## config.mk

```make
export PLATFORM = ihp-sg13g2
export DESIGN_NAME = stat_bist_ctrl
export DESIGN_NICKNAME = d
export VERILOG_FILES = /design/src/rtl/stat_bist_pkg.sv /design/src/rtl/stat_bist_ctrl_lfsr.sv /design/src/rtl/stat_bist_ctrl.sv
export SDC_FILE = /design/constraint.sdc
export NUM_CORES = 1
export LEC_CHECK = 0
export ABC_CLOCK_PERIOD_IN_PS = 1500
export BUFFER_PORTS_ARGS = -buffer_cell sg13g2_buf_2
export CELL_PAD_IN_SITES_DETAIL_PLACEMENT = 0
export CELL_PAD_IN_SITES_GLOBAL_PLACEMENT = 2
export CORE_UTILIZATION = 36
export DETAILED_ROUTE_END_ITERATION = 16
export PLACE_DENSITY_LB_ADDON = 0.12
export REMOVE_ABC_BUFFERS = 1
export SYNTH_ARGS = -nofsm -noshare
export SYNTH_HDL_FRONTEND = slang
export SYNTH_HIERARCHICAL = 1
export SYNTH_SLANG_ARGS = --single-unit
```

## constraint.sdc

```tcl
create_clock -name clk -period 1.5 [get_ports clk]
set_clock_uncertainty 0.15 [all_clocks]
set_input_delay 0.075 -clock clk [delete_from_list [all_inputs] [get_ports clk]]
set_output_delay 0.075 -clock clk [all_outputs]
set_load 0.05 [all_outputs]
```

## src/rtl/stat_bist_pkg.sv

```systemverilog
// ---------------------------------------------------------------------------
// stat_bist_pkg
// Shared definitions for the Stat benchmark self-test controller:
//   WIDTH        - datapath width of pattern generator and signature register
//   POLY         - Galois feedback taps for x^32+x^22+x^2+x+1
//   bist_state_t - controller state encoding
//   eff_seed()   - maps an all-zero seed to 1 (zero is a lock-up state)
//   galois_step()- one shift of the Galois register with an XOR-in word
// ---------------------------------------------------------------------------
package stat_bist_pkg;

  localparam int unsigned WIDTH = 32;
  localparam logic [WIDTH-1:0] POLY = 32'h0040_0007;

  typedef enum logic [1:0] {
    IDLE   = 2'd0,
    SETTLE = 2'd1,
    RUN    = 2'd2,
    DONE   = 2'd3
  } bist_state_t;

  function automatic logic [WIDTH-1:0] eff_seed(input logic [WIDTH-1:0] s);
    return (s == '0) ? {{(WIDTH-1){1'b0}}, 1'b1} : s;
  endfunction

  function automatic logic [WIDTH-1:0] galois_step(input logic [WIDTH-1:0] s,
                                                   input logic [WIDTH-1:0] din);
    return {s[WIDTH-2:0], 1'b0} ^ (s[WIDTH-1] ? POLY : '0) ^ din;
  endfunction

endpackage

```

## src/rtl/stat_bist_ctrl_lfsr.sv

```systemverilog
// ---------------------------------------------------------------------------
// stat_lfsr32
// Galois shift register used both as the pattern LFSR (din tied to 0) and as
// the output-compacting MISR (din = benchmark outputs).
// Ports:
//   clk      in   clock, rising edge
//   rst      in   synchronous active-high reset to RESET_VAL
//   load     in   load load_val (has priority over en)
//   load_val in   WIDTH value to load
//   en       in   advance one step, absorbing din
//   din      in   WIDTH word XORed into the next state
//   q        out  WIDTH current register contents
// ---------------------------------------------------------------------------
module stat_lfsr32
  import stat_bist_pkg::*;
#(
  parameter logic [WIDTH-1:0] RESET_VAL = '0
) (
  input  logic             clk,
  input  logic             rst,
  input  logic             load,
  input  logic [WIDTH-1:0] load_val,
  input  logic             en,
  input  logic [WIDTH-1:0] din,
  output logic [WIDTH-1:0] q
);

  logic [WIDTH-1:0] val_q;
  logic [WIDTH-1:0] val_d;

  always_comb begin
    val_d = val_q;
    if (load) begin
      val_d = load_val;
    end else if (en) begin
      val_d = galois_step(val_q, din);
    end
  end

  always_ff @(posedge clk) begin
    if (rst) begin
      val_q <= RESET_VAL;
    end else begin
      val_q <= val_d;
    end
  end

  assign q = val_q;

endmodule

```

## src/rtl/stat_bist_ctrl.sv

```systemverilog
// ---------------------------------------------------------------------------
// stat_bist_ctrl
// Self-test controller for the 32-in/32-out Stat benchmark netlists. Drives
// the benchmark inputs from an LFSR, compacts its outputs in a MISR and, after
// NUM_PATTERNS captures, publishes the signature and its golden compare.
//
// Build option: define STAT_BIST_SETTLE_EN to hold each pattern for
// SETTLE_CYCLES extra cycles before it is captured.
//
// Ports:
//   clk     in   clock, rising edge
//   rst     in   synchronous active-high reset
//   start   in   session request, honoured only in IDLE
//   pat_out out  32 pattern to benchmark inputs (bit 0 = n1), registered
//   dut_in  in   32 benchmark outputs (bit 0 = first output)
//   busy    out  session in progress (SETTLE or RUN)
//   done    out  one-cycle pulse when sig/pass become valid
//   sig     out  32 final MISR signature, cleared on accepted start
//   pass    out  sig == GOLDEN, held with sig
//
// state  | meaning
// IDLE   | waiting for start; outputs hold previous session results
// SETTLE | pattern on pat_out, waiting for the benchmark to settle
// RUN    | capture cycle: MISR absorbs dut_in, LFSR and counter advance
// DONE   | signature valid, done pulse
// ---------------------------------------------------------------------------
module stat_bist_ctrl
  import stat_bist_pkg::*;
#(
  parameter logic [WIDTH-1:0] SEED          = 32'h0000_0001,
  parameter int unsigned      NUM_PATTERNS  = 1024,
  parameter logic [WIDTH-1:0] GOLDEN        = 32'h0000_0000,
  parameter int unsigned      SETTLE_CYCLES = 2
) (
  input  logic             clk,
  input  logic             rst,
  input  logic             start,
  output logic [WIDTH-1:0] pat_out,
  input  logic [WIDTH-1:0] dut_in,
  output logic             busy,
  output logic             done,
  output logic [WIDTH-1:0] sig,
  output logic             pass
);

  localparam int unsigned      CW        = $clog2(NUM_PATTERNS + 1);
  localparam logic [CW-1:0]    CNT_LAST  = CW'(NUM_PATTERNS - 1);
  localparam int unsigned      SW        = $clog2(SETTLE_CYCLES + 1);
  localparam logic [SW-1:0]    SETTLE_LD = SW'(SETTLE_CYCLES - 1);
  localparam logic [WIDTH-1:0] SEED_EFF  = eff_seed(SEED);

  // State entered whenever a new pattern appears on pat_out.
`ifdef STAT_BIST_SETTLE_EN
  localparam bist_state_t PAT_STATE = SETTLE;
`else
  localparam bist_state_t PAT_STATE = RUN;
`endif

  bist_state_t      state_q, state_d;
  logic [CW-1:0]    cnt_q, cnt_d;
  logic [SW-1:0]    settle_q, settle_d;
  logic [WIDTH-1:0] pat_q, pat_d;
  logic [WIDTH-1:0] sig_q, sig_d;
  logic             pass_q, pass_d;

  logic             gen_load, gen_en;
  logic             cmp_load, cmp_en;
  logic [WIDTH-1:0] lfsr_q;
  logic [WIDTH-1:0] misr_q;
  logic [WIDTH-1:0] misr_nxt;

  stat_lfsr32 #(
    .RESET_VAL (SEED_EFF)
  ) u_lfsr (
    .clk      (clk),
    .rst      (rst),
    .load     (gen_load),
    .load_val (SEED_EFF),
    .en       (gen_en),
    .din      ('0),
    .q        (lfsr_q)
  );

  stat_lfsr32 #(
    .RESET_VAL ('0)
  ) u_misr (
    .clk      (clk),
    .rst      (rst),
    .load     (cmp_load),
    .load_val ('0),
    .en       (cmp_en),
    .din      (dut_in),
    .q        (misr_q)
  );

  // Value the MISR takes at the end of a capture cycle; the last capture
  // publishes it directly so sig is valid in the DONE cycle itself.
  assign misr_nxt = galois_step(misr_q, dut_in);

  always_comb begin
    state_d  = state_q;
    cnt_d    = cnt_q;
    settle_d = settle_q;
    pat_d    = pat_q;
    sig_d    = sig_q;
    pass_d   = pass_q;
    gen_load = 1'b0;
    gen_en   = 1'b0;
    cmp_load = 1'b0;
    cmp_en   = 1'b0;

    unique case (state_q)
      IDLE: begin
        if (start) begin
          gen_load = 1'b1;
          cmp_load = 1'b1;
          cnt_d    = '0;
          settle_d = SETTLE_LD;
          pat_d    = SEED_EFF;
          sig_d    = '0;
          pass_d   = 1'b0;
          state_d  = PAT_STATE;
        end
      end

      SETTLE: begin
        if (settle_q == '0) begin
          state_d = RUN;
        end else begin
          settle_d = settle_q - SW'(1);
        end
      end

      RUN: begin
        gen_en = 1'b1;
        cmp_en = 1'b1;
        cnt_d  = cnt_q + CW'(1);
        if (cnt_q == CNT_LAST) begin
          // pat_out keeps the last pattern until the next session.
          sig_d   = misr_nxt;
          pass_d  = (misr_nxt == GOLDEN);
          state_d = DONE;
        end else begin
          pat_d    = galois_step(lfsr_q, '0);
          settle_d = SETTLE_LD;
          state_d  = PAT_STATE;
        end
      end

      DONE: begin
        state_d = IDLE;
      end

      default: begin
        state_d = IDLE;
      end
    endcase
  end

  always_ff @(posedge clk) begin
    if (rst) begin
      state_q  <= IDLE;
      cnt_q    <= '0;
      settle_q <= '0;
      pat_q    <= '0;
      sig_q    <= '0;
      pass_q   <= 1'b0;
    end else begin
      state_q  <= state_d;
      cnt_q    <= cnt_d;
      settle_q <= settle_d;
      pat_q    <= pat_d;
      sig_q    <= sig_d;
      pass_q   <= pass_d;
    end
  end

  assign pat_out = pat_q;
  assign busy    = (state_q == RUN) || (state_q == SETTLE);
  assign done    = (state_q == DONE);
  assign sig     = sig_q;
  assign pass    = pass_q;

endmodule

```

==> impl_results.html, run 1 <==
<table>
<tr><th>Metric</th><th>Value</th></tr>
<tr><th colspan="2">Critical path</th></tr>
<tr><td>Critical path destination</td><td>pat_out[22]</td></tr>
<tr><td>Dominant cell type by count on the critical path</td><td>sg13g2_buf_2</td></tr>
<tr><td>Critical path start-end classification</td><td>reg2reg</td></tr>
<tr><td>CP Max Fanout</td><td>6</td></tr>
<tr><td>CP endpoint kind</td><td>register</td></tr>
<tr><td>Worst Setup Start Kind</td><td>register</td></tr>
<tr><td>Reg2Reg Setup Slack</td><td>0.08 ns</td></tr>
<tr><td>Library cell contributing the largest single delay on the critical path</td><td>sg13g2_dfrbpq_1</td></tr>
<tr><td>Endpoint of the worst register-to-register path</td><td>pat_out[22]</td></tr>
<tr><td>Arrival time of data at the critical path endpoint</td><td>1.52 ns</td></tr>
<tr><td>Count of cells along the worst register-to-register path</td><td>9</td></tr>
<tr><td>R2R Path Start</td><td>state_q[0]</td></tr>
<tr><td>Worst setup path startpoint</td><td>state_q[0]</td></tr>
<tr><td>Worst EP required</td><td>1.59 ns</td></tr>
<tr><td>Longest individual stage delay on the worst path</td><td>0.18 ns</td></tr>
<tr><td>Chain of cells forming the critical path</td><td>nand2b_2, inv_8, nand4_1, buf_2, o21ai_1, buf_8, buf_2, a22oi_1, nor2_1</td></tr>
<tr><th colspan="2">Power and ir drop</th></tr>
<tr><td>Total Power</td><td>11.5 mW</td></tr>
<tr><td>Static power due to leakage</td><td>1470 nW</td></tr>
<tr><td>Net switching fraction of the power</td><td>20.0%</td></tr>
<tr><td>Cell-internal power</td><td>9.20 mW</td></tr>
<tr><td>Power density over the cells</td><td>572 mW/mm2</td></tr>
<tr><td>Net Sw Power</td><td>2.30 mW</td></tr>
<tr><td>Combinational power share</td><td>11.1%</td></tr>
<tr><td>Reg power frac</td><td>48.5%</td></tr>
<tr><td>IR drop worst, VDD</td><td>30.3 mV</td></tr>
<tr><td>Clock network fraction of design power</td><td>40.4%</td></tr>
<tr><th colspan="2">Placed design</th></tr>
<tr><td>Placement Cell Area</td><td>0.0179 mm2</td></tr>
<tr><td>Detail Placement HPWL</td><td>22.9 mm</td></tr>
<tr><td>Number of placed cells counting well taps</td><td>1294</td></tr>
<tr><td>I/O Buffers</td><td>101</td></tr>
<tr><td>Final weighted congestion of routability-driven global placement</td><td>0.468</td></tr>
<tr><th colspan="2">Clocking</th></tr>
<tr><td>Sink Count</td><td>144</td></tr>
<tr><td>Worst-path clk slew</td><td>0.03 ns</td></tr>
<tr><td>Clock network latency to the later pin of the worst-skew pair</td><td>0.37 ns</td></tr>
<tr><td>Buffer cell driving the clock tree root</td><td>sg13g2_buf_8</td></tr>
<tr><td>Number of buffers added by the clock tree synthesis step</td><td>49</td></tr>
<tr><td>Max H-tree Level</td><td>5</td></tr>
<tr><td>Clock tree from TritonCTS</td><td>done</td></tr>
<tr><td>Maximum root-to-sink buffer count</td><td>3</td></tr>
<tr><th colspan="2">Detailed routing</th></tr>
<tr><td>Number of search-and-repair iterations in the first detailed-routing pass</td><td>4</td></tr>
<tr><td>Number of nets still failing antenna checks after routing</td><td>0</td></tr>
<tr><td>Aggregate routed wire length</td><td>29.7 mm</td></tr>
<tr><td>Detailed-route vias per instance</td><td>4.94</td></tr>
<tr><td>Detailed Route Iter0 Violations</td><td>223</td></tr>
<tr><td>Detailed-route wire length per cell</td><td>21.3 um</td></tr>
<tr><td>Vias</td><td>6894</td></tr>
<tr><td>Residual DRC count</td><td>0</td></tr>
<tr><th colspan="2">Timing</th></tr>
<tr><td>Maximum operating frequency</td><td>702 MHz</td></tr>
<tr><td>Number of max-fanout violations in the final report</td><td>1</td></tr>
<tr><td>Share of the cycle needed by the critical path after routing</td><td>94.9%</td></tr>
<tr><td>Setup violations, final</td><td>0</td></tr>
<tr><td>Transition time at the pin with the least slew margin</td><td>0.360 ns</td></tr>
<tr><td>Hold Violations, Final</td><td>0</td></tr>
<tr><td>Min cycle time layout</td><td>1.42 ns</td></tr>
<tr><td>Worst-case headroom to the max-slew limit</td><td>85.7%</td></tr>
<tr><td>Max-slew violation total from the final report</td><td>0</td></tr>
<tr><td>Setup repair after global routing missed its margin</td><td>no</td></tr>
<tr><th colspan="2">Logic synthesis</th></tr>
<tr><td>Seq cells post-synth</td><td>144</td></tr>
<tr><td>Number of library cell types mapped by synthesis</td><td>37</td></tr>
<tr><td>Ranking of synthesized cells by area</td><td>sg13g2_dfrbpq_1 (46%), sg13g2_xnor2_1 (7.7%), sg13g2_a22oi_1 (6.8%), sg13g2_a21oi_2 (5.3%), sg13g2_nor2_1 (4.9%)</td></tr>
<tr><td>Most used standard cell by instance count after synthesis</td><td>sg13g2_dfrbpq_1</td></tr>
<tr><td>Post-Syn Area</td><td>0.0152 mm2</td></tr>
<tr><td>Syn_area_per_cell</td><td>17.1 um2</td></tr>
<tr><td>Sequential cell area fraction in the yosys report</td><td>46.3%</td></tr>
<tr><td>Synthesized instance count</td><td>890</td></tr>
<tr><td>Total number of yosys warnings</td><td>5</td></tr>
<tr><td>Area share of the leading cell type in the synthesized netlist</td><td>46.3%</td></tr>
<tr><td>Most frequent cells after synthesis</td><td>sg13g2_dfrbpq_1 (144), sg13g2_nor2_1 (102), sg13g2_nand2_1 (99), sg13g2_a22oi_1 (96), sg13g2_xnor2_1 (81)</td></tr>
<tr><td>Most used flip-flop cell after synthesis</td><td>sg13g2_dfrbpq_1</td></tr>
<tr><td>Synth area leader</td><td>sg13g2_dfrbpq_1</td></tr>
<tr><th colspan="2">Floorplanning</th></tr>
<tr><td>Standard-cell row count</td><td>54</td></tr>
<tr><td>Total die area</td><td>0.0579 mm2</td></tr>
<tr><td>Die height</td><td>241 um</td></tr>
<tr><td>Number of tap cells added at floorplan</td><td>0</td></tr>
<tr><td>Width of the die</td><td>241 um</td></tr>
<tr><td>Initial Util</td><td>36.4%</td></tr>
<tr><td>Area of the placeable core</td><td>0.0418 mm2</td></tr>
<tr><td>Count of pins on the block boundary</td><td>102</td></tr>
<tr><th colspan="2">Worst hold path</th></tr>
<tr><td>Min-Delay Path Class</td><td>reg2reg</td></tr>
<tr><th colspan="2">Global routing</th></tr>
<tr><td>Vias in the first global route</td><td>7373</td></tr>
<tr><td>Pin count of the biggest net entering global routing</td><td>17</td></tr>
<tr><td>Final global-route overflow total</td><td>0</td></tr>
<tr><td>First-pass GRT wire length</td><td>47.1 mm</td></tr>
<tr><td>Number of antenna violations at the first check in global routing</td><td>0</td></tr>
<tr><td>Overall track demand over capacity in global routing</td><td>6.96%</td></tr>
<tr><th colspan="2">Final layout</th></tr>
<tr><td>Fraction of layout instances using a drive strength above 1</td><td>19.6%</td></tr>
<tr><td>Layout-stage area growth over the synthesis result</td><td>32.1%</td></tr>
<tr><td>Area of all placed cells without fillers</td><td>0.0201 mm2</td></tr>
<tr><td>Non-filler cells in the finished layout</td><td>1396</td></tr>
<tr><td>Net count reported at finish</td><td>1417</td></tr>
<tr><td>Ant. Diodes</td><td>0</td></tr>
<tr><th colspan="2">Job</th></tr>
<tr><td>Number of max-capacitance violations reported</td><td>0</td></tr>
<tr><th colspan="2">Outcome</th></tr>
<tr><td>Failing checks</td><td>fanout limit</td></tr>
<tr><td>Result of the run</td><td>complete, but fails checks</td></tr>
</table>
-- area by class of cell --
class | instances | area (um2)
Fill cell | 2517 | 21700
Sequential cell | 144 | 7060
Multi-Input combinational cell | 613 | 6440
Timing Repair Buffer | 267 | 2860
Tie cell | 240 | 1740
Clock buffer | 49 | 1500
Inverter | 67 | 421
Clock inverter | 16 | 87.1
-- metrics by stage --
stage	hold slack (ns)	util (%)	setup slack, ns	setup TNS (ns)
floorplan	-0.0223	-	-1.78	-148.04
global placement	0.133	42.8	0.0177	0
detailed placement	0.138	42.8	0.00771	0
CTS	0.146	47.9	0.0177	0
global route	0.159	48.1	0.00290	0
finish	0.141	48.1	0.0764	0
-- timing repair --
item / CTS / global route
hold endpoints to repair: 75 / 0
pin swaps: 1 / 5
hold buffers: 34 / 0
resized for setup: 0 / 12
setup endpoints to repair: 2 / 88
setup buffers: 1 / 2
-- placed cells by master, fill, tap and decap left out, types with 3 or more instances in the layout --
cell and instances:
sg13g2_buf_4 7, sg13g2_xor2_1 33, sg13g2_nor2b_1 7, sg13g2_and4_1 3
sg13g2_tiehi 145, sg13g2_dfrbpq_1 143, sg13g2_buf_2 120, sg13g2_nand4_1 5
sg13g2_nor3_1 4, sg13g2_tielo 95, sg13g2_a21oi_1 42, sg13g2_nand2_1 98
sg13g2_buf_8 54, sg13g2_nor4_1 8, sg13g2_a22oi_1 96, sg13g2_buf_16 16
sg13g2_a21oi_2 57, sg13g2_xnor2_1 81, sg13g2_nand3_1 32, sg13g2_dlygate4sd3_1 34
sg13g2_buf_1 85, sg13g2_nand2_2 11, sg13g2_nor2_1 102, sg13g2_inv_1 79
sg13g2_o21ai_1 15
-- cell families (layout without fill, tap and decap cells) --
group | after synthesis | after routing | synth area share, %
compound gates | 214 | 214 | 16.0
xor+xnor | 114 | 114 | 10.9
buf+inv | 129 | 399 | 11.3
flops | 144 | 144 | 46.3
mux | 1 | 1 | 0.119
other cells | 4 | 240 | 0.191
simple gates | 284 | 284 | 15.2
-- power groups by stage --
stage,combinational [mW],clock (mW),sequential (mW)
CTS,1.28,4.73,5.59
global route,1.42,4.94,5.60
floorplan,0.731,0,5.70
finish,1.27,4.65,5.58
detailed placement,1.21,0,5.63
global placement,1.22,0,5.63
-- worst min path at each step --
stage                     startpoint  cells after the start      end
after CTS                    sig[24]                      2  sig[24]
final                        sig[24]                      2  sig[24]
after floorplan                  rst                      1   sig[0]
after global routing         sig[24]                      2  sig[24]
after detailed placement     sig[19]                      2  sig[19]
after global placement       sig[11]                      2  sig[11]
-- per-layer routing --
| layer | wire length (um) | vias to the layer above | global-route usage, % | share of wire, % |
|---|---|---|---|---|
| Metal5 | 0 | - | 0 | 0 |
| Metal4 | 94 | 0 | 0 | 0.32 |
| Metal3 | 13800 | 20 | 11.8 | 46 |
| Metal2 | 15900 | 2999 | 16.5 | 53 |
| Metal1 | - | 3875 | - | - |
-- sequential cells by signal (all words and copies together) (netlist names) --
name and flops:
cnt_q 11, pass 1, pat_out 32, settle_q 2, sig 32, state_q 2, u_lfsr/q 32, u_misr/q 32
-- worst max-delay path, delay by kind of cell, from the launching register on --
family          cells  cell delay [ns]
flops               1             0.18
buf+inv             4             0.39
compound gates      2             0.20
simple gates        3             0.38
No activity file was read; power rests on OpenSTA's default activity.
==> run 2: changes to the inputs <==
- CTS_CLUSTER_DIAMETER: not set -> 30
- GPL_ROUTABILITY_DRIVEN: not set -> 0
- SETUP_SLACK_MARGIN: not set -> 0.2
==> impl_results.html, run 2 (same netlist as run 1, synthesis figures left out) <==
<table>
<tr><th>Metric</th><th>Value</th></tr>
<tr><th colspan="2">Outcome</th></tr>
<tr><td>Result of the run</td><td>complete, but fails checks</td></tr>
<tr><td>Failing checks</td><td>fanout limit</td></tr>
<tr><th colspan="2">Global routing</th></tr>
<tr><td>Number of antenna violations at the first check in global routing</td><td>0 (unchanged)</td></tr>
<tr><td>First-pass GRT wire length</td><td>47.9 mm (+1.7%)</td></tr>
<tr><td>Pin count of the biggest net entering global routing</td><td>17 (unchanged)</td></tr>
<tr><td>Final global-route overflow total</td><td>0 (unchanged)</td></tr>
<tr><td>Vias in the first global route</td><td>7466 (+1.3%)</td></tr>
<tr><td>Overall track demand over capacity in global routing</td><td>7.07% (+0.11 points)</td></tr>
<tr><th colspan="2">Detailed routing</th></tr>
<tr><td>Number of nets still failing antenna checks after routing</td><td>0 (unchanged)</td></tr>
<tr><td>Detailed-route wire length per cell</td><td>21.4 um (+0.69%)</td></tr>
<tr><td>Detailed Route Iter0 Violations</td><td>232 (+4.0%)</td></tr>
<tr><td>Aggregate routed wire length</td><td>30.3 mm (+2.0%)</td></tr>
<tr><td>Number of search-and-repair iterations in the first detailed-routing pass</td><td>4 (unchanged)</td></tr>
<tr><td>Residual DRC count</td><td>0 (unchanged)</td></tr>
<tr><td>Vias</td><td>6997 (+1.5%)</td></tr>
<tr><td>Detailed-route vias per instance</td><td>4.95 (+0.20%)</td></tr>
<tr><th colspan="2">Clocking</th></tr>
<tr><td>Sink Count</td><td>144 (unchanged)</td></tr>
<tr><td>Max H-tree Level</td><td>5 (unchanged)</td></tr>
<tr><td>Buffer cell driving the clock tree root</td><td>sg13g2_buf_8</td></tr>
<tr><td>Maximum root-to-sink buffer count</td><td>3 (unchanged)</td></tr>
<tr><td>Clock network latency to the later pin of the worst-skew pair</td><td>0.37 ns (about the same)</td></tr>
<tr><td>Worst-path clk slew</td><td>0.03 ns (about the same)</td></tr>
<tr><td>Clock tree from TritonCTS</td><td>done</td></tr>
<tr><td>Number of buffers added by the clock tree synthesis step</td><td>49 (unchanged)</td></tr>
<tr><th colspan="2">Timing</th></tr>
<tr><td>Hold Violations, Final</td><td>0 (unchanged)</td></tr>
<tr><td>Setup violations, final</td><td>0 (unchanged)</td></tr>
<tr><td>Worst-case headroom to the max-slew limit</td><td>90.6% (+5.0 points)</td></tr>
<tr><td>Min cycle time layout</td><td>1.43 ns (+0.00727 ns)</td></tr>
<tr><td>Setup repair after global routing missed its margin</td><td>yes</td></tr>
<tr><td>Maximum operating frequency</td><td>699 MHz (-0.51%)</td></tr>
<tr><td>Share of the cycle needed by the critical path after routing</td><td>95.4% (+0.48 points)</td></tr>
<tr><td>Number of max-fanout violations in the final report</td><td>1 (unchanged)</td></tr>
<tr><td>Max-slew violation total from the final report</td><td>0 (unchanged)</td></tr>
<tr><td>Transition time at the pin with the least slew margin</td><td>0.235 ns (-0.125 ns)</td></tr>
<tr><td>Total Negative Setup Slacks</td><td>0 ns (unchanged)</td></tr>
<tr><th colspan="2">Worst hold path</th></tr>
<tr><td>Min-Delay Path Class</td><td>reg2reg</td></tr>
<tr><th colspan="2">Floorplanning</th></tr>
<tr><td>Width of the die</td><td>241 um (unchanged)</td></tr>
<tr><td>Initial Util</td><td>36.4% (unchanged)</td></tr>
<tr><td>Area of the placeable core</td><td>0.0418 mm2 (unchanged)</td></tr>
<tr><td>Standard-cell row count</td><td>54 (unchanged)</td></tr>
<tr><td>Total die area</td><td>0.0579 mm2 (unchanged)</td></tr>
<tr><td>Die height</td><td>241 um (unchanged)</td></tr>
<tr><td>Number of tap cells added at floorplan</td><td>0 (unchanged)</td></tr>
<tr><td>Count of pins on the block boundary</td><td>102 (unchanged)</td></tr>
<tr><th colspan="2">Critical path</th></tr>
<tr><td>Dominant cell type by count on the critical path</td><td>sg13g2_buf_8</td></tr>
<tr><td>Longest individual stage delay on the worst path</td><td>0.18 ns (about the same)</td></tr>
<tr><td>Worst EP required</td><td>1.59 ns (about the same)</td></tr>
<tr><td>Worst Setup Start Kind</td><td>register</td></tr>
<tr><td>Count of buffer and inverter cells on the critical path</td><td>5 (+1)</td></tr>
<tr><td>Arrival time of data at the critical path endpoint</td><td>1.52 ns (about the same)</td></tr>
<tr><td>Library cell contributing the largest single delay on the critical path</td><td>sg13g2_dfrbpq_1</td></tr>
<tr><td>Family with the most delay on the worst path</td><td>buffers and inverters</td></tr>
<tr><td>Critical path start-end classification</td><td>reg2reg</td></tr>
<tr><td>Chain of cells forming the critical path</td><td>nand2b_1, buf_8, inv_8, nand4_1, buf_1, o21ai_1, buf_8, buf_8, a22oi_1, nor2_1</td></tr>
<tr><td>CP Max Fanout</td><td>6 (unchanged)</td></tr>
<tr><td>CP endpoint kind</td><td>register</td></tr>
<tr><th colspan="2">Final layout</th></tr>
<tr><td>Leading cell types in the layout, fill and taps excluded</td><td>sg13g2_tiehi (145), sg13g2_dfrbpq_1 (142), sg13g2_buf_2 (125)</td></tr>
<tr><td>Ant. Diodes</td><td>0 (unchanged)</td></tr>
<tr><td>Area of all placed cells without fillers</td><td>0.0207 mm2 (+2.8%)</td></tr>
<tr><td>Number of fillers in the final layout</td><td>2497 (-0.79%)</td></tr>
<tr><td>Layout-stage area growth over the synthesis result</td><td>35.7%</td></tr>
<tr><td>Non-filler cells in the finished layout</td><td>1414 (+1.3%)</td></tr>
<tr><td>Fraction of layout instances using a drive strength above 1</td><td>22.3% (+2.7 points)</td></tr>
<tr><td>Net count reported at finish</td><td>1435 (+1.3%)</td></tr>
<tr><td>Most common cell after layout, fill and taps aside</td><td>sg13g2_tiehi</td></tr>
<tr><th colspan="2">Power and ir drop</th></tr>
<tr><td>Total Power</td><td>11.6 mW (+0.64%)</td></tr>
<tr><td>Static power due to leakage</td><td>1450 nW (-1.6%)</td></tr>
<tr><td>Power density over the cells</td><td>560 mW/mm2 (-2.1%)</td></tr>
<tr><td>IR drop worst, VDD</td><td>13.7 mV (-55%)</td></tr>
<tr><th colspan="2">Job</th></tr>
<tr><td>Number of max-capacitance violations reported</td><td>0 (unchanged)</td></tr>
<tr><th colspan="2">Placed design</th></tr>
<tr><td>Placement Cell Area</td><td>0.0179 mm2 (unchanged)</td></tr>
<tr><td>Number of placed cells counting well taps</td><td>1294 (unchanged)</td></tr>
<tr><td>I/O Buffers</td><td>101 (unchanged)</td></tr>
<tr><td>Detail Placement HPWL</td><td>22.9 mm (unchanged)</td></tr>
</table>
## run 2: changes by cell type in the layout (fill, tap and decap cells not counted), sizes merged
| cell | previous run | this run |
|---|---|---|
| buf | 282 | 300 |
## run 2: final timing paths
| path | depth (start not counted) | to | start | slack (ns) |
|---|---|---|---|---|
| worst max-delay path | 10 | pat_out[22] | state_q[0] | 0.07 |
| worst min-delay path | 2 | sig[24] | sig[24] | 0.14 |
| worst max register to register | 10 | pat_out[22] | state_q[0] | 0.07 |
| worst min register to register | 2 | sig[24] | sig[24] | 0.14 |
## run 2: report_power, final
group	internal, mW	switching, mW	total [mW]
clock network	3.19	1.45	4.64
logic	0.602	0.747	1.35
registers	5.47	0.119	5.59
total	9.26	2.32	11.6
## run 2: tightest hold or removal path: cells and delay by family, from the launching register on
family           cells  cell delay, ns
AND/OR/NAND/NOR      1            0.03
flip-flops           1            0.17
AO/OA/AOI/OAI        1            0.05
## run 2: per-stage QoR
step                hold slack [ns]  util, %  setup slack (ns)
global placement              0.133     42.8            0.0177
global route                  0.159     49.4           -0.0430
detailed placement            0.138     42.8           0.00771
finish                        0.142     49.4            0.0691
floorplan                   -0.0223        -             -1.78
CTS                           0.146     48.8            0.0933
## run 2: final cells by class
cell class / count / area (um2) / area share [%]
Tie cell: 240 / 1740 / 8.43
Clock buffer: 49 / 1500 / 7.28
Multi-Input combinational cell: 613 / 6530 / 31.6
Sequential cell: 144 / 7060 / 34.2
Timing Repair Buffer: 285 / 3330 / 16.1
Inverter: 67 / 421 / 2.04
Clock inverter: 16 / 87.1 / 0.421
## run 2: timing repair
item | 4_1_cts | 5_1_grt
hold endpoints to repair | 75 | 0
endpoints found under the setup margin | 132 | 136
hold buffers | 34 | 0
pin swaps | 29 | 12
gates resized for setup | 53 | 32
setup buffers | 9 | 12
## run 2: metal layers
layer / vias up / track usage (%) / wire [um]
Metal5: - / 0 / 0
Metal2: 3043 / 16.9 / 16300
Metal3: 42 / 11.9 / 13800
Metal1: 3912 / - / -
Metal4: 0 / 0 / 190
==> run 3: changes to the inputs <==
- CORE_ASPECT_RATIO: not set -> 0.9
- MAX_ROUTING_LAYER: not set -> Metal4
==> impl_results.html, run 3 (same netlist as run 1, synthesis figures left out) <==
<table>
<tr><th>Metric</th><th>Value</th></tr>
<tr><th colspan="2">Outcome</th></tr>
<tr><td>Result of the run</td><td>complete, but fails checks</td></tr>
<tr><td>Failing checks</td><td>fanout limit</td></tr>
<tr><th colspan="2">Critical path</th></tr>
<tr><td>Count of cell instances traversed by the critical path</td><td>9 (-1)</td></tr>
<tr><td>Arrival time of data at the critical path endpoint</td><td>1.51 ns (about the same)</td></tr>
<tr><td>Worst setup path startpoint</td><td>state_q[0]</td></tr>
<tr><td>Family with the most delay on the worst path</td><td>buffers and inverters</td></tr>
<tr><td>Worst EP required</td><td>1.59 ns (about the same)</td></tr>
<tr><td>Chain of cells forming the critical path</td><td>nand2b_1, buf_4, inv_8, nand4_1, o21ai_1, buf_4, buf_1, nand3_1, a21oi_1</td></tr>
<tr><td>Longest individual stage delay on the worst path</td><td>0.18 ns (about the same)</td></tr>
<tr><td>Critical path destination</td><td>sig[14]</td></tr>
<tr><td>Dominant cell type by count on the critical path</td><td>sg13g2_buf_4</td></tr>
<tr><td>Endpoint of the worst register-to-register path</td><td>sig[14]</td></tr>
<tr><td>CP Max Fanout</td><td>7 (+1)</td></tr>
<tr><td>Count of buffer and inverter cells on the critical path</td><td>4 (-1)</td></tr>
<tr><td>Worst Setup Start Kind</td><td>register</td></tr>
<tr><td>Library cell contributing the largest single delay on the critical path</td><td>sg13g2_dfrbpq_1</td></tr>
<tr><td>Count of cells along the worst register-to-register path</td><td>9 (-1)</td></tr>
<tr><td>Reg2Reg Setup Slack</td><td>0.08 ns (about the same)</td></tr>
<tr><td>Critical path start-end classification</td><td>reg2reg</td></tr>
<tr><td>CP endpoint kind</td><td>register</td></tr>
<tr><td>R2R Path Start</td><td>state_q[0]</td></tr>
<tr><th colspan="2">Timing</th></tr>
<tr><td>Max-slew violation total from the final report</td><td>0 (unchanged)</td></tr>
<tr><td>Hold Violations, Final</td><td>0 (unchanged)</td></tr>
<tr><td>Number of max-fanout violations in the final report</td><td>1 (unchanged)</td></tr>
<tr><td>Worst path setup slack after routing</td><td>0.0787 ns (+0.00957 ns)</td></tr>
<tr><td>Total Negative Setup Slacks</td><td>0 ns (unchanged)</td></tr>
<tr><td>Min cycle time layout</td><td>1.42 ns (-0.00957 ns)</td></tr>
<tr><td>Share of the cycle needed by the critical path after routing</td><td>94.8% (-0.64 points)</td></tr>
<tr><td>Worst-case headroom to the max-slew limit</td><td>91.3% (+0.67 points)</td></tr>
<tr><td>Setup repair after global routing missed its margin</td><td>yes</td></tr>
<tr><td>Setup violations, final</td><td>0 (unchanged)</td></tr>
<tr><td>Transition time at the pin with the least slew margin</td><td>0.218 ns (-0.0168 ns)</td></tr>
<tr><td>Maximum operating frequency</td><td>704 MHz (+0.67%)</td></tr>
<tr><th colspan="2">Clocking</th></tr>
<tr><td>Clock network latency to the later pin of the worst-skew pair</td><td>0.37 ns (about the same)</td></tr>
<tr><td>Number of buffers added by the clock tree synthesis step</td><td>49 (unchanged)</td></tr>
<tr><td>Buffer cell driving the clock tree root</td><td>sg13g2_buf_8</td></tr>
<tr><td>Max H-tree Level</td><td>5 (unchanged)</td></tr>
<tr><td>Maximum root-to-sink buffer count</td><td>3 (unchanged)</td></tr>
<tr><td>Clock tree from TritonCTS</td><td>done</td></tr>
<tr><td>Worst-path clk slew</td><td>0.03 ns (about the same)</td></tr>
<tr><td>Sink Count</td><td>144 (unchanged)</td></tr>
<tr><th colspan="2">Final layout</th></tr>
<tr><td>Fraction of layout instances using a drive strength above 1</td><td>22.6% (+0.30 points)</td></tr>
<tr><td>Leading cell types in the layout, fill and taps excluded</td><td>sg13g2_tiehi (145), sg13g2_dfrbpq_1 (141), sg13g2_buf_2 (124)</td></tr>
<tr><td>FF+latch area</td><td>0.00706 mm2 (about the same)</td></tr>
<tr><td>Area of all placed cells without fillers</td><td>0.0207 mm2 (about the same)</td></tr>
<tr><td>Most common cell after layout, fill and taps aside</td><td>sg13g2_tiehi</td></tr>
<tr><td>Layout-stage area growth over the synthesis result</td><td>35.7% (about the same)</td></tr>
<tr><td>Non-filler cells in the finished layout</td><td>1413 (-0.071%)</td></tr>
<tr><td>Number of fillers in the final layout</td><td>2510 (+0.52%)</td></tr>
<tr><td>Ant. Diodes</td><td>0 (unchanged)</td></tr>
<tr><td>Net count reported at finish</td><td>1434 (-0.070%)</td></tr>
<tr><td>Area occupied by multi-input gates</td><td>0.00654 mm2 (+0.17%)</td></tr>
<tr><td>Post-route core utilization</td><td>49.5% (+0.13 points)</td></tr>
<tr><th colspan="2">Detailed routing</th></tr>
<tr><td>Metal2 Routed Length</td><td>16.7 mm (+2.4%)</td></tr>
<tr><td>Aggregate routed wire length</td><td>30.6 mm (+1.0%)</td></tr>
<tr><td>Residual DRC count</td><td>0 (unchanged)</td></tr>
<tr><td>Detailed Route Iter0 Violations</td><td>282 (+22%)</td></tr>
<tr><td>DR WL Metal3</td><td>13.8 mm (-0.14%)</td></tr>
<tr><td>Number of search-and-repair iterations in the first detailed-routing pass</td><td>4 (unchanged)</td></tr>
<tr><td>Number of nets still failing antenna checks after routing</td><td>0 (unchanged)</td></tr>
<tr><td>Detailed-route vias per instance</td><td>4.90 (-0.97%)</td></tr>
<tr><td>Sum of Metal4 wire segment lengths after detailed routing</td><td>130 um (-32%)</td></tr>
<tr><td>Detailed-route wire length per cell</td><td>21.7 um (+1.1%)</td></tr>
<tr><td>Vias</td><td>6924 (-1.0%)</td></tr>
<tr><th colspan="2">Power and ir drop</th></tr>
<tr><td>IR drop worst, VDD</td><td>11.2 mV (-18%)</td></tr>
<tr><td>Power density over the cells</td><td>560 mW/mm2 (about the same)</td></tr>
<tr><td>Static power due to leakage</td><td>1440 nW (-0.87%)</td></tr>
<tr><th colspan="2">Placed design</th></tr>
<tr><td>Number of placed cells counting well taps</td><td>1291 (-0.23%)</td></tr>
<tr><td>Setup Slack @ Placement</td><td>0.0264 ns (+0.0187 ns)</td></tr>
<tr><td>I/O Buffers</td><td>101 (unchanged)</td></tr>
<tr><td>Detail Placement HPWL</td><td>23.3 mm (+1.6%)</td></tr>
<tr><td>Placement Cell Area</td><td>0.0178 mm2 (-0.65%)</td></tr>
<tr><th colspan="2">Floorplanning</th></tr>
<tr><td>Die height</td><td>230 um (-4.4%)</td></tr>
<tr><td>Initial Util</td><td>36.5% (+0.090 points)</td></tr>
<tr><td>Total die area</td><td>0.0579 mm2 (about the same)</td></tr>
<tr><td>Standard-cell row count</td><td>51 (-5.6%)</td></tr>
<tr><td>Area of the placeable core</td><td>0.0417 mm2 (-0.25%)</td></tr>
<tr><td>Number of tap cells added at floorplan</td><td>0 (unchanged)</td></tr>
<tr><td>Count of pins on the block boundary</td><td>102 (unchanged)</td></tr>
<tr><td>Width of the die</td><td>252 um (+4.6%)</td></tr>
<tr><th colspan="2">Global routing</th></tr>
<tr><td>Pin count of the biggest net entering global routing</td><td>17 (unchanged)</td></tr>
<tr><td>Overall track demand over capacity in global routing</td><td>9.79% (+2.7 points)</td></tr>
<tr><td>Vias in the first global route</td><td>7516 (+0.67%)</td></tr>
<tr><td>First-pass GRT wire length</td><td>47.9 mm (unchanged)</td></tr>
<tr><td>Number of antenna violations at the first check in global routing</td><td>0 (unchanged)</td></tr>
<tr><td>Final global-route overflow total</td><td>0 (unchanged)</td></tr>
<tr><th colspan="2">Worst hold path</th></tr>
<tr><td>Min-Delay Path Class</td><td>reg2reg</td></tr>
<tr><th colspan="2">Job</th></tr>
<tr><td>Number of max-capacitance violations reported</td><td>0 (unchanged)</td></tr>
</table>
run 3: changes by cell type in the layout (fill, tap and decap cells not counted), moves of 2 or more:
cell           previous run  this run
sg13g2_buf_1             76        73
sg13g2_buf_4             15        21
sg13g2_buf_8             66        63
sg13g2_nor4_1             6         4
sg13g2_nor4_2             2         4
run 3: tightest hold or removal path, cell delays in order (launching register included):
cell and delay (ns):
sg13g2_dfrbpq_1 0.17, sg13g2_nand2_1 0.03, sg13g2_a21oi_1 0.05
run 3: routing by layer:
layer | up-vias | part of all wire, % | GRT usage (%)
Metal5 | - | 0 | -
Metal4 | 0 | 0.42 | 0
Metal3 | 24 | 45 | 11.8
Metal2 | 2990 | 54 | 17.0
Metal1 | 3910 | - | -
run 3: area by class of cell:
cell class,count,share of cell area [%]
tie cells,240,8.43
repair buffers,284,16.0
multi-input cells,613,31.6
clock buffers,49,7.28
clock inverters,16,0.421
inverters,67,2.05
flip-flops and latches,144,34.2
run 3: how the worst min path moves through the flow:
stage | startpoint | to | slack [ns] | depth (start not counted)
after global routing | rst | u_misr/q[21] | 0.16 | 3
after CTS | rst | u_misr/q[21] | 0.14 | 3
after global placement | sig[27] | sig[27] | 0.13 | 2
final | sig[5] | sig[5] | 0.14 | 2
after detailed placement | sig[13] | sig[13] | 0.13 | 2
after floorplan | rst | sig[0] | -0.02 | 1
run 3: per-stage QoR:
stage          total power [mW]  hold slack [ns]
6_report                   11.6            0.141
5_1_grt                    12.0            0.161
4_1_cts                    11.6            0.136
3_5_place_dp               6.83            0.134
3_3_place_gp               6.83            0.133
2_1_floorplan              6.43          -0.0223
run 3: timing repair:
action                                  CTS  global route
hold endpoints to repair                 72             0
endpoints found under the setup margin  132           137
pin swaps                                26            34
resized for setup                        37            58
hold buffers                             34             0
setup buffers                            13            10
run 3: report_power, final:
part           internal (mW)  switching (mW)
Sequential              5.47           0.119
Combinational          0.602           0.750
Clock                   3.19            1.44
